## src/rtl/riscv_pu_memory_unit.sv

```systemverilog
// Memory-access stage: issues one AXI4-Lite read or write per load/store,
// stalls upstream until the response, then registers the MEM/WB bundle.
module riscv_pu_memory_unit #(
  parameter int ADDR_WIDTH = 64,
  parameter int DATA_WIDTH = 64
) (
  input  logic                  clk,
  input  logic                  nreset,
  input  logic                  enable,
  input  logic [2:0]            i_width,
  input  logic                  i_jump,
  input  logic                  i_rd_write,
  input  logic                  i_read,
  input  logic                  i_write,
  input  logic                  i_wb_src,
  input  logic                  i_valid_instr,
  input  logic [DATA_WIDTH-1:0] i_pc,
  input  logic [DATA_WIDTH-1:0] i_alu_data,
  input  logic [DATA_WIDTH-1:0] i_rs2_data,
  input  logic [4:0]            i_rd_addr,
  output logic                  o_stall,
  output logic                  o_jump,
  output logic                  o_rd_write,
  output logic                  o_wb_src,
  output logic                  o_valid_instr,
  output logic                  o_mem_err,
  output logic [DATA_WIDTH-1:0] o_pc,
  output logic [DATA_WIDTH-1:0] o_alu_data,
  output logic [DATA_WIDTH-1:0] o_mem_data,
  output logic [4:0]            o_rd_addr,
  output logic [ADDR_WIDTH-1:0] m_araddr,
  output logic                  m_arvalid,
  input  logic                  m_arready,
  input  logic [DATA_WIDTH-1:0] m_rdata,
  input  logic [1:0]            m_rresp,
  input  logic                  m_rvalid,
  output logic                  m_rready,
  output logic [ADDR_WIDTH-1:0] m_awaddr,
  output logic                  m_awvalid,
  input  logic                  m_awready,
  output logic [DATA_WIDTH-1:0] m_wdata,
  output logic [7:0]            m_wstrb,
  output logic                  m_wvalid,
  input  logic                  m_wready,
  input  logic [1:0]            m_bresp,
  input  logic                  m_bvalid,
  output logic                  m_bready
);

  typedef enum logic [2:0] {S_IDLE, S_RD_ADDR, S_RD_DATA, S_WR_REQ, S_WR_RESP} state_t;

  state_t                r_state, w_next;
  logic [ADDR_WIDTH-1:0] r_addr;
  logic [DATA_WIDTH-1:0] r_wdata;
  logic [7:0]            r_wstrb;
  logic [2:0]            r_width;
  logic                  r_aw_done, r_w_done;
  // Response that arrived while enable=0; retired on the next enabled cycle.
  logic                  r_pend, r_pend_err;
  logic [DATA_WIDTH-1:0] r_pend_data;

  logic [2:0]            w_lane;
  logic                  w_misal, w_memop, w_start, w_done, w_resp_err;
  logic [7:0]            w_strb_base;
  logic [DATA_WIDTH-1:0] w_sh, w_fmt, w_done_data;

  assign w_lane  = i_alu_data[2:0];
  assign w_memop = i_valid_instr && (i_read || i_write) && enable;

  always_comb begin
    case (i_width[1:0])
      2'b00:   begin w_misal = 1'b0;             w_strb_base = 8'h01; end
      2'b01:   begin w_misal = i_alu_data[0];    w_strb_base = 8'h03; end
      2'b10:   begin w_misal = |i_alu_data[1:0]; w_strb_base = 8'h0F; end
      default: begin w_misal = |i_alu_data[2:0]; w_strb_base = 8'hFF; end
    endcase
  end

  assign w_start = (r_state == S_IDLE) && w_memop && !w_misal && !r_pend;
  assign w_done  = ((r_state == S_RD_DATA) && m_rvalid) || ((r_state == S_WR_RESP) && m_bvalid);
  assign o_stall = ((r_state != S_IDLE) && !w_done) || w_start;

  assign w_sh = m_rdata >> {r_addr[2:0], 3'b000};
  always_comb begin
    case (r_width)
      3'b000:  w_fmt = {{(DATA_WIDTH-8){w_sh[7]}},   w_sh[7:0]};
      3'b001:  w_fmt = {{(DATA_WIDTH-16){w_sh[15]}}, w_sh[15:0]};
      3'b010:  w_fmt = {{(DATA_WIDTH-32){w_sh[31]}}, w_sh[31:0]};
      3'b100:  w_fmt = {{(DATA_WIDTH-8){1'b0}},      w_sh[7:0]};
      3'b101:  w_fmt = {{(DATA_WIDTH-16){1'b0}},     w_sh[15:0]};
      3'b110:  w_fmt = {{(DATA_WIDTH-32){1'b0}},     w_sh[31:0]};
      default: w_fmt = m_rdata;
    endcase
  end

  assign w_resp_err  = (r_state == S_RD_DATA) ? (m_rresp != 2'b00) : (m_bresp != 2'b00);
  assign w_done_data = (r_state == S_RD_DATA) ? w_fmt : '0;

  // FSM: state register
  always_ff @(posedge clk or negedge nreset) begin
    if (!nreset) r_state <= S_IDLE;
    else         r_state <= w_next;
  end

  // FSM: next state (bus handshakes progress independently of enable)
  always_comb begin
    w_next = r_state;
    case (r_state)
      S_IDLE:    if (w_start) w_next = i_read ? S_RD_ADDR : S_WR_REQ;
      S_RD_ADDR: if (m_arready) w_next = S_RD_DATA;
      S_RD_DATA: if (m_rvalid) w_next = S_IDLE;
      S_WR_REQ:  if ((r_aw_done || m_awready) && (r_w_done || m_wready)) w_next = S_WR_RESP;
      S_WR_RESP: if (m_bvalid) w_next = S_IDLE;
      default:   w_next = S_IDLE;
    endcase
  end

  // FSM: bus outputs
  always_comb begin
    m_arvalid = (r_state == S_RD_ADDR);
    m_rready  = (r_state == S_RD_DATA);
    m_awvalid = (r_state == S_WR_REQ) && !r_aw_done;
    m_wvalid  = (r_state == S_WR_REQ) && !r_w_done;
    m_bready  = (r_state == S_WR_RESP);
    m_araddr  = m_arvalid ? r_addr  : '0;
    m_awaddr  = m_awvalid ? r_addr  : '0;
    m_wdata   = m_wvalid  ? r_wdata : '0;
    m_wstrb   = m_wvalid  ? r_wstrb : '0;
  end

  always_ff @(posedge clk or negedge nreset) begin
    if (!nreset) begin
      r_addr      <= '0;
      r_wdata     <= '0;
      r_wstrb     <= '0;
      r_width     <= '0;
      r_aw_done   <= 1'b0;
      r_w_done    <= 1'b0;
      r_pend      <= 1'b0;
      r_pend_err  <= 1'b0;
      r_pend_data <= '0;
    end else begin
      if (w_start) begin
        r_addr  <= i_alu_data[ADDR_WIDTH-1:0];
        r_wdata <= i_rs2_data << {w_lane, 3'b000};
        r_wstrb <= w_strb_base << w_lane;
        r_width <= i_width;
      end
      if (r_state == S_WR_REQ) begin
        if (w_next == S_WR_RESP) begin
          r_aw_done <= 1'b0;
          r_w_done  <= 1'b0;
        end else begin
          if (m_awvalid && m_awready) r_aw_done <= 1'b1;
          if (m_wvalid && m_wready)   r_w_done  <= 1'b1;
        end
      end
      if (w_done && !enable) begin
        r_pend      <= 1'b1;
        r_pend_err  <= w_resp_err;
        r_pend_data <= w_done_data;
      end else if ((r_state == S_IDLE) && enable) begin
        r_pend <= 1'b0;
      end
    end
  end

  // MEM/WB next values; w_wb_ld=0 holds the registers
  logic                  w_wb_ld, w_nx_vld, w_nx_err, w_nx_rdw, w_nx_jump, w_nx_wbs;
  logic [DATA_WIDTH-1:0] w_nx_pc, w_nx_alu, w_nx_mem;
  logic [4:0]            w_nx_rd;
  logic                  w_bubble;

  always_comb begin
    w_wb_ld   = 1'b0;
    w_bubble  = 1'b0;
    w_nx_err  = 1'b0;
    w_nx_mem  = '0;
    if (enable) begin
      w_wb_ld = 1'b1;
      if (w_done) begin
        w_nx_err = w_resp_err;
        w_nx_mem = w_done_data;
      end else if ((r_state == S_IDLE) && r_pend) begin
        w_nx_err = r_pend_err;
        w_nx_mem = r_pend_data;
      end else if ((r_state == S_IDLE) && !w_start) begin
        w_nx_err = w_memop && w_misal;
      end else begin
        w_bubble = 1'b1;
      end
    end
    w_nx_vld  = !w_bubble && i_valid_instr;
    w_nx_rdw  = !w_bubble && i_rd_write && !w_nx_err;
    w_nx_jump = !w_bubble && i_jump;
    w_nx_wbs  = !w_bubble && i_wb_src;
    w_nx_pc   = w_bubble ? '0 : i_pc;
    w_nx_alu  = w_bubble ? '0 : i_alu_data;
    w_nx_rd   = w_bubble ? '0 : i_rd_addr;
    if (w_bubble) w_nx_err = 1'b0;
  end

  always_ff @(posedge clk or negedge nreset) begin
    if (!nreset) begin
      o_valid_instr <= 1'b0;
      o_mem_err     <= 1'b0;
      o_rd_write    <= 1'b0;
      o_jump        <= 1'b0;
      o_wb_src      <= 1'b0;
      o_pc          <= '0;
      o_alu_data    <= '0;
      o_mem_data    <= '0;
      o_rd_addr     <= '0;
    end else if (w_wb_ld) begin
      o_valid_instr <= w_nx_vld;
      o_mem_err     <= w_nx_err;
      o_rd_write    <= w_nx_rdw;
      o_jump        <= w_nx_jump;
      o_wb_src      <= w_nx_wbs;
      o_pc          <= w_nx_pc;
      o_alu_data    <= w_nx_alu;
      o_mem_data    <= w_nx_mem;
      o_rd_addr     <= w_nx_rd;
    end
  end

endmodule

```

## config.mk

```make
export PLATFORM = ihp-sg13g2
export DESIGN_NAME = riscv_pu_memory_unit
export DESIGN_NICKNAME = d
export VERILOG_FILES = /design/src/rtl/riscv_pu_memory_unit.sv
export SDC_FILE = /design/constraint.sdc
export NUM_CORES = 1
export LEC_CHECK = 0
export BUFFER_PORTS_ARGS = -buffer_cell sg13g2_buf_1
export CAP_MARGIN = 25
export CORE_MARGIN = 22
export CORE_UTILIZATION = 49
export DETAILED_ROUTE_END_ITERATION = 6
export PLACE_DENSITY_LB_ADDON = 0.3
export RECOVER_POWER = 25
export SYNTH_ARGS = -nofsm -noshare
export SYNTH_HDL_FRONTEND = slang
export SYNTH_SLANG_ARGS = --single-unit
```

## constraint.sdc

```tcl
create_clock -name clk -period 1.3 [get_ports clk]
set_input_delay 0.26 -clock clk [delete_from_list [all_inputs] [get_ports clk]]
set_output_delay 0.26 -clock clk [all_outputs]
set_load 0.05 [all_outputs]
```

Word level (Yosys, flattened, before mapping)
Cells that the tools add are included.

Shift-type cells: 3. Equality and inequality tests: 12. Reductions and logical operators: 50. Multiplexer cells: 38.

Operator list (count): 2-to-1 mux 64 bit (9); case mux 64 bit (6 select lines) (1); << shifter 64 x 6 -> 64 bit (1); right shift 64 x 6 -> 32 bit (1); case mux 8 bit (3 select lines) (1); logical AND 1 bit (23); 2-to-1 mux 1 bit (17); == test 3 bit, second input constant (5); 2-to-1 mux 3 bit (5); case mux 3 bit (5 select lines) (1); nonzero test 2 bit (5); == test 3 x 2 -> 1 bit, second input constant (3); logical NOT 1 bit (9); 2-to-1 mux 8 bit (1); << shifter 8 x 3 -> 8 bit (1); == test 3 x 1 -> 1 bit, second input constant (2); logical NOT 3 bit (2); logical OR 1 bit (5); 2-to-1 mux 5 bit (1); AND reduction 2 bit (2); case mux 1 bit (3 select lines) (1); nonzero test 3 bit (1); OR reduction 3 bit (1); == test 2 x 1 -> 1 bit, second input constant (1); other kinds (4) (4).

Flip-flop bits (word level): 412. Input port bits: 282. Output and inout bits: 408. Word-level logic and storage cells: 122.

Logic depth before layout (Yosys ltp)
Gate-level depths: netlist of the first run.

Word-level depth: 15. Mapped depth: 11. Depth with buffers taken out: 5.

Worst setup path before layout of the first run
Ideal clock, no wire load.

Kind: register to output. From: register r_state[1]. To: output m_wdata[61]. Arrival time: 1.112 ns. Path buffers: 3. Cell stages (with the launch flop): 8. Data required time: 1.040 ns. Path slack: -0.072 ns. Path through: dfrbpq_1 -> buf_4 -> nor2b_1 -> nand2_1 -> nor2_1 -> buf_2 -> buf_2 -> and2_1.

Cells in the longest elaborated chain, start to end: 3.

RTL lines: start, declared (RTL line 52) `state_t r_state, w_next;`; start signal, assigned (RTL line 102) `else r_state <= w_next;`; == test 3 x 2 -> 1 bit (RTL line 123) `m_wvalid = (r_state == S_WR_REQ) && !r_w_done;`; logical AND 1 bit (RTL line 123); via m_wvalid (RTL line 43) `output logic m_wvalid,`; 2-to-1 mux 64 bit (RTL line 127) `m_wdata = m_wvalid ? r_wdata : '0;`; end, declared (RTL line 41) `output logic [DATA_WIDTH-1:0] m_wdata,`.

The timed path passes the listed nets, and every way through them passes these cells.

Final worst setup path of the first run
From: register r_state[1]. To: output m_awaddr[36].

Cells in the longest elaborated chain, start to end: 3.

RTL lines: == test 3 x 2 -> 1 bit (RTL line 122) `m_awvalid = (r_state == S_WR_REQ) && !r_aw_done;`; logical AND 1 bit (RTL line 122); 2-to-1 mux 64 bit (RTL line 126) `m_awaddr = m_awvalid ? r_addr : '0;`; end, declared (RTL line 38) `output logic [ADDR_WIDTH-1:0] m_awaddr,`.

No other way between the ends.

==> results of run 1 <==
## what timing repair did
item                       CTS  global route
setup endpoints to repair  465           595
resized for setup          113            99
setup buffers               30            20
cloned                       0             0
pin swaps                   23            13
## logic make-up after synthesis
kind of cell / count (synthesis) / share of synthesized area (%)
simple gates: 941 / 19.1
mux: 216 / 10.5
compound gates: 551 / 13.7
flops: 412 / 49.7
buf+inv: 303 / 6.91
## cell type report
class	count	area (um^2)
clock inverter	1	10.9
inverter	37	214
fill	3487	23200
timing repair buffer	1378	17000
clock buffer	65	2950
sequential	412	20200
multi-input combinational	1708	17900
## through the flow
step | setup TNS [ns] | util, % | setup WS (ns) | power, mW | instances
floorplan | -1.71 | - | -0.0299 | 36.3 | 2423
global placement | -51.48 | 66.1 | -0.227 | 43.7 | 3498
detailed placement | -71.19 | 66.1 | -0.260 | 44.3 | 3500
CTS | -66.94 | 71.2 | -0.283 | 56.2 | 3594
global route | -101.88 | 71.5 | -0.352 | 59.1 | 3601
finish | -62.38 | 71.5 | -0.268 | 57.3 | 3601
## cells in the mapped netlist
cell type	n	share of area, %
and4_1	1	0.036
nor3_2	1	0.040
nor4_2	2	0.11
buf_1	150	2.7
nor2_2	1	0.027
or3_1	1	0.031
a21o_1	17	0.53
nand3b_1	4	0.13
nor2_1	54	0.97
nand4_1	16	0.43
or2_1	15	0.34
buf_2	63	1.4
nor3_1	46	1.0
nand3_1	48	1.1
or4_1	1	0.036
nand2b_1	12	0.27
inv_2	4	0.072
a21oi_2	2	0.072
a22oi_1	187	5.0
nand2_1	452	8.1
buf_16	1	0.11
dfrbpq_1	412	50
and2_1	259	5.8
a21oi_1	42	0.94
nor2b_1	8	0.18
buf_8	15	0.87
o21ai_1	273	6.1
inv_1	33	0.44
a221oi_1	30	1.1
buf_4	37	1.3
mux2_1	198	8.9
nor4_1	20	0.54
mux4_1	18	1.7
## state kept, by name, indices dropped and copies added, names as in the netlist, 3 cells and up
register and cells:
o_pc 64, r_width 3, r_state 3, o_mem_data 64
r_pend_data 64, r_wstrb 8, o_rd_addr 5, o_alu_data 64
r_wdata 64, r_addr 64
## worst max-delay path: stages (launching register included)
cell      delay (ns)
dfrbpq_2        0.19
nor2b_2         0.12
nand2_2         0.10
nor2_2          0.08
buf_8           0.12
buf_16          0.10
buf_1           0.08
and2_2          0.12
buf_8           0.09
## report_power, final
part	internal, mW	switching (mW)
Clock	7.27	3.90
Sequential	23.1	1.98
Combinational	9.06	12.0
## worst max path at each step
stage	to	cells past startpoint	slack (ns)
global route	m_wstrb[7]	8	-0.35
global placement	r_wstrb[5]$_DFFE_PN0P_	8	-0.23
CTS	m_wdata[32]	8	-0.28
finish	m_awaddr[36]	8	-0.27
floorplan	r_pend_data[32]$_DFFE_PN0P_	10	-0.03
detailed placement	o_alu_data[25]$_DFFE_PN0P_	8	-0.26
## routing by layer
layer,track usage [%],routed length (um)
Metal2,36.9,64900
Metal3,24.1,60000
Metal4,0.955,9880
Metal5,0,157
==> impl_metrics.tcl, run 1 <==
set metrics [dict create \
    grt_max_degree 9 \
    start_kind "flop" \
    clk_pin_slew_ns 0.02 \
    syn_to_final_growth_pct 43.6 \
    yosysWarnings 1 \
    min_to "o_pc[24]$_DFFE_PN0P_" \
    drc_errors 0 \
    numPortBuffers 689 \
    finalCriticalPeriod_ns 1.57 \
    p_per_area_nw_per_um2 983 \
    maxCapViolCount 0 \
    cts_tree "done" \
    grt_pass1_vias 23500 \
    outcome "complete, but fails checks" \
    r2r_start "r_addr[1]$_DFFE_PN0P_" \
    finalHoldViolCount 0 \
    ir_worst_vdd_v 0.0223 \
    postLayoutCellArea_um2 58300 \
    detail_route.vias_per_cell 6.64 \
    syn_inst 2423 \
    synth-seq-cells 412 \
    syn_area_um2 40600 \
    track_usage_pct 15.1 \
    final_common_cell "buf_1" \
    wl_per_cell_um 37.5 \
    crit-reg2reg-capture "o_mem_data[27]$_DFFE_PN0P_" \
    setup_slack_ns -0.268 \
    finalSetupViolations 407 \
    cp.required_ns 1.04 \
    hp-class "input port to flop" \
    grt_pass1_wl_mm 191 \
    nNetsFinal 3880 \
    finClkSkew_ns 0.00889 \
    drtIter0Drc 2227 \
    antennaDiodeCount 0 \
    synth_cell_types 33 \
    relSlewSlack_pct 87.2 \
    hold_buffers 0 \
    clk_latency_ns 0.29 \
    routed_wl_mm 135 \
    place_area_um2 53900 \
    ioPinCount 690 \
    gp_congestion 0.669 \
    fp.dieH_um 332 \
    path_max_fanout 7 \
    core_um2 81500 \
    r2r_cells 8 \
    critical_path_class "flop to output port" \
    die_w_um 332 \
    dieArea_um2 110000 \
    h-tree-depth 3 \
    arrival_ns 1.31 \
    synth-seq-area-share_pct 49.7 \
    syn-mean-instance-area_um2 16.8 \
    grt_overflow 0 \
    clock_path_buffers 3 \
    dp_hpwl_mm 109 \
    violations "setup timing" \
    cts.sinks 412 \
    num_rows 75 \
    p_leak_nw 2080 \
    start_util_pct 49.8 \
    holdPathStages 3 \
    end_kind "output port" \
    cts_root_buffer "buf_16" \
    max_freq_ghz 0.638 \
    rrSetupSlack_ns -0.22 \
    drive_gt1_share_pct 18.5 \
    grt_setup_unrepaired "yes" \
    vias 23900 \
    finalCritPeriodShare_pct 121 \
    first_pass_iters 5 \
    hold_path.startpoint "i_pc[24]" \
    drtAntennaViolNets 0 \
    antenna_found_initial 3 \
    synth_nets 2705 \
    holdWs_ns 0.141 \
    crit_path_start "r_state[1]$_DFF_PN0_" \
    tap_cells 0 \
    cts_made_buffers 61 \
    slew_violations 0 \
    drv_fanout 0 \
    worstMarginPinSlew_ns 0.321 \
    final_cell_mix "buf_1, nand2_1, dfrbpq_1, buf_8, o21ai_1" \
]
Note: power is estimated with default switching activity, not from simulation.
==> run 2: changes to the inputs <==
- CTS_CLUSTER_SIZE: unset -> 5
- REMOVE_ABC_BUFFERS: unset -> 1
==> impl_metrics.tcl, run 2 (synthesized netlist as in run 1, its figures left out) <==
set metrics [dict create \
    arrival_ns 1.87 \
    outcome "complete, but fails checks" \
    cts_root_buffer "buf_16" \
    metal2_usage_pct 38.6 \
    final_cell_mix "buf_1, nand2_1, dfrbpq_1, buf_8, o21ai_1" \
    nNetsFinal 3959 \
    metal3_usage_pct 25.3 \
    antenna_found_initial 1 \
    fp.dieH_um 332 \
    final_common_cell "buf_1" \
    start_util_pct 49.8 \
    ioPinCount 690 \
    p_leak_nw 1960 \
    relSlewSlack_pct 84.7 \
    grt_pass1_wl_mm 201 \
    dieArea_um2 110000 \
    path_max_fanout 8 \
    core_um2 81500 \
    cts_made_buffers 100 \
    violations "fanout limit, setup timing" \
    path_cells "buf_2 > buf_8 > or3_1 > buf_2 > a21oi_2 > nor2_2 > buf_8 > buf_8 > buf_16 > buf_16 > buf_16 > buf_16 > buf_16 > o21ai_1" \
    clk_pin_slew_ns 0.02 \
    num_rows 75 \
    first_pass_iters 5 \
    syn_to_final_growth_pct 58.1 \
    die_w_um 332 \
    maxCapViolCount 0 \
    finalCritPeriodShare_pct 130 \
    holdPathStages 3 \
    critical_path_class "flop to flop" \
    max_stage_delay_ns 0.18 \
    final_cells 3689 \
    cts_tree "done" \
    clk_latency_ns 0.34 \
    cp.required_ns 1.48 \
    track_usage_pct 16.1 \
    wl_per_cell_um 42.6 \
    cpMostUsedCell "buf_16" \
    drtIter0Drc 2569 \
    worstMarginPinSlew_ns 0.383 \
    holdWs_ns 0.104 \
    cts.sinks 412 \
    grt_setup_unrepaired "yes" \
    dp.cells 3488 \
    tap_cells 0 \
    h-tree-depth 4 \
    finalSetupViolations 609 \
    detail_route.vias_per_cell 7.21 \
    finalHoldViolCount 0 \
    gp_congestion 0.657 \
    cp_slowest_cell "dfrbpq_2" \
    p_per_area_nw_per_um2 1080 \
    grt_max_degree 17 \
    nFillCells 2621 \
    antennaDiodeCount 0 \
    grt_overflow 0 \
    top_usage_layer "Metal2" \
    ir_worst_vdd_v 0.0230 \
    clock_path_buffers 3 \
    max_freq_ghz 0.594 \
    p_total_mw 69.2 \
    drtAntennaViolNets 0 \
    setup_slack_ns -0.384 \
    grt_pass1_vias 24000 \
    grt_use_metal4_pct 1.96 \
    finClkSkew_ns 0.0101 \
    r2r_cells 14 \
    start_kind "flop" \
    finalCriticalPeriod_ns 1.68 \
    drv_fanout 1 \
    end_kind "flop" \
    vias 26600 \
    hp-class "input port to flop" \
    slew_violations 0 \
    drive_gt1_share_pct 22.9 \
    dp_hpwl_mm 111 \
    drc_errors 0 \
    routed_wl_mm 157 \
    numPortBuffers 689 \
    hold_buffers 0 \
]
==> run 2: cell type report <==
type | instances | area (um^2) | area share [%]
Timing Repair Buffer | 1418 | 20400 | 31.8
Sequential cell | 412 | 20200 | 31.5
Inverter | 37 | 210 | 0.328
Multi-Input combinational cell | 1708 | 18200 | 28.3
Clock buffer | 114 | 5150 | 8.03
==> run 2: power by group <==
group          switching (mW)  internal, mW  total, mW
clock                    5.05          12.6       17.7
combinational            13.7          12.5       26.2
sequential               2.24          23.1       25.4
==> run 2: what timing repair did <==
item,4_1_cts,5_1_grt
gates resized for setup,180,411
setup endpoints to repair,562,603
pin swaps,37,256
setup buffers,45,90
==> run 2: metrics by stage <==
step / setup WS, ns / cell area, um^2 / setup TNS [ns] / utilization, %
3_5_place_dp: -0.619 / 53100 / -123.50 / 65.1
3_3_place_gp: -0.334 / 53000 / -81.51 / 65.0
4_1_cts: -0.330 / 59800 / -68.38 / 73.3
2_1_floorplan: -4.58 / 38000 / -1568.24 / -
6_report: -0.384 / 64200 / -133.17 / 78.7
5_1_grt: -0.480 / 64200 / -181.27 / 78.7
==> run 2: final timing paths <==
kind                                             start                          end  slack (ns)
max                               r_state[1]$_DFF_PN0_         o_pc[40]$_DFFE_PN0P_       -0.38
min                                           i_pc[17]         o_pc[17]$_DFFE_PN0P_        0.10
max reg2reg                       r_state[1]$_DFF_PN0_         o_pc[40]$_DFFE_PN0P_       -0.38
min reg2reg                r_pend_data[25]$_DFFE_PN0P_  r_pend_data[25]$_DFFE_PN0P_        0.28
max in group asynchronous                       nreset  r_pend_data[27]$_DFFE_PN0P_        0.02
min in group asynchronous                       nreset      r_wdata[16]$_DFFE_PN0P_        0.39
==> run 2: metal layers <==
metal | routed length [um] | up-vias
Metal5 | 714 | -
Metal4 | 20800 | 102
Metal2 | 69700 | 12700
Metal1 | - | 11300
Metal3 | 66100 | 2458
==> run 2: critical path: cells and delay by family (launching register included) <==
kind | cells | cell delay (ns)
AO/OA/AOI/OAI | 2 | 0.24
AND/OR/NAND/NOR | 2 | 0.26
flip-flops | 1 | 0.18
buffers and inverters | 10 | 0.83
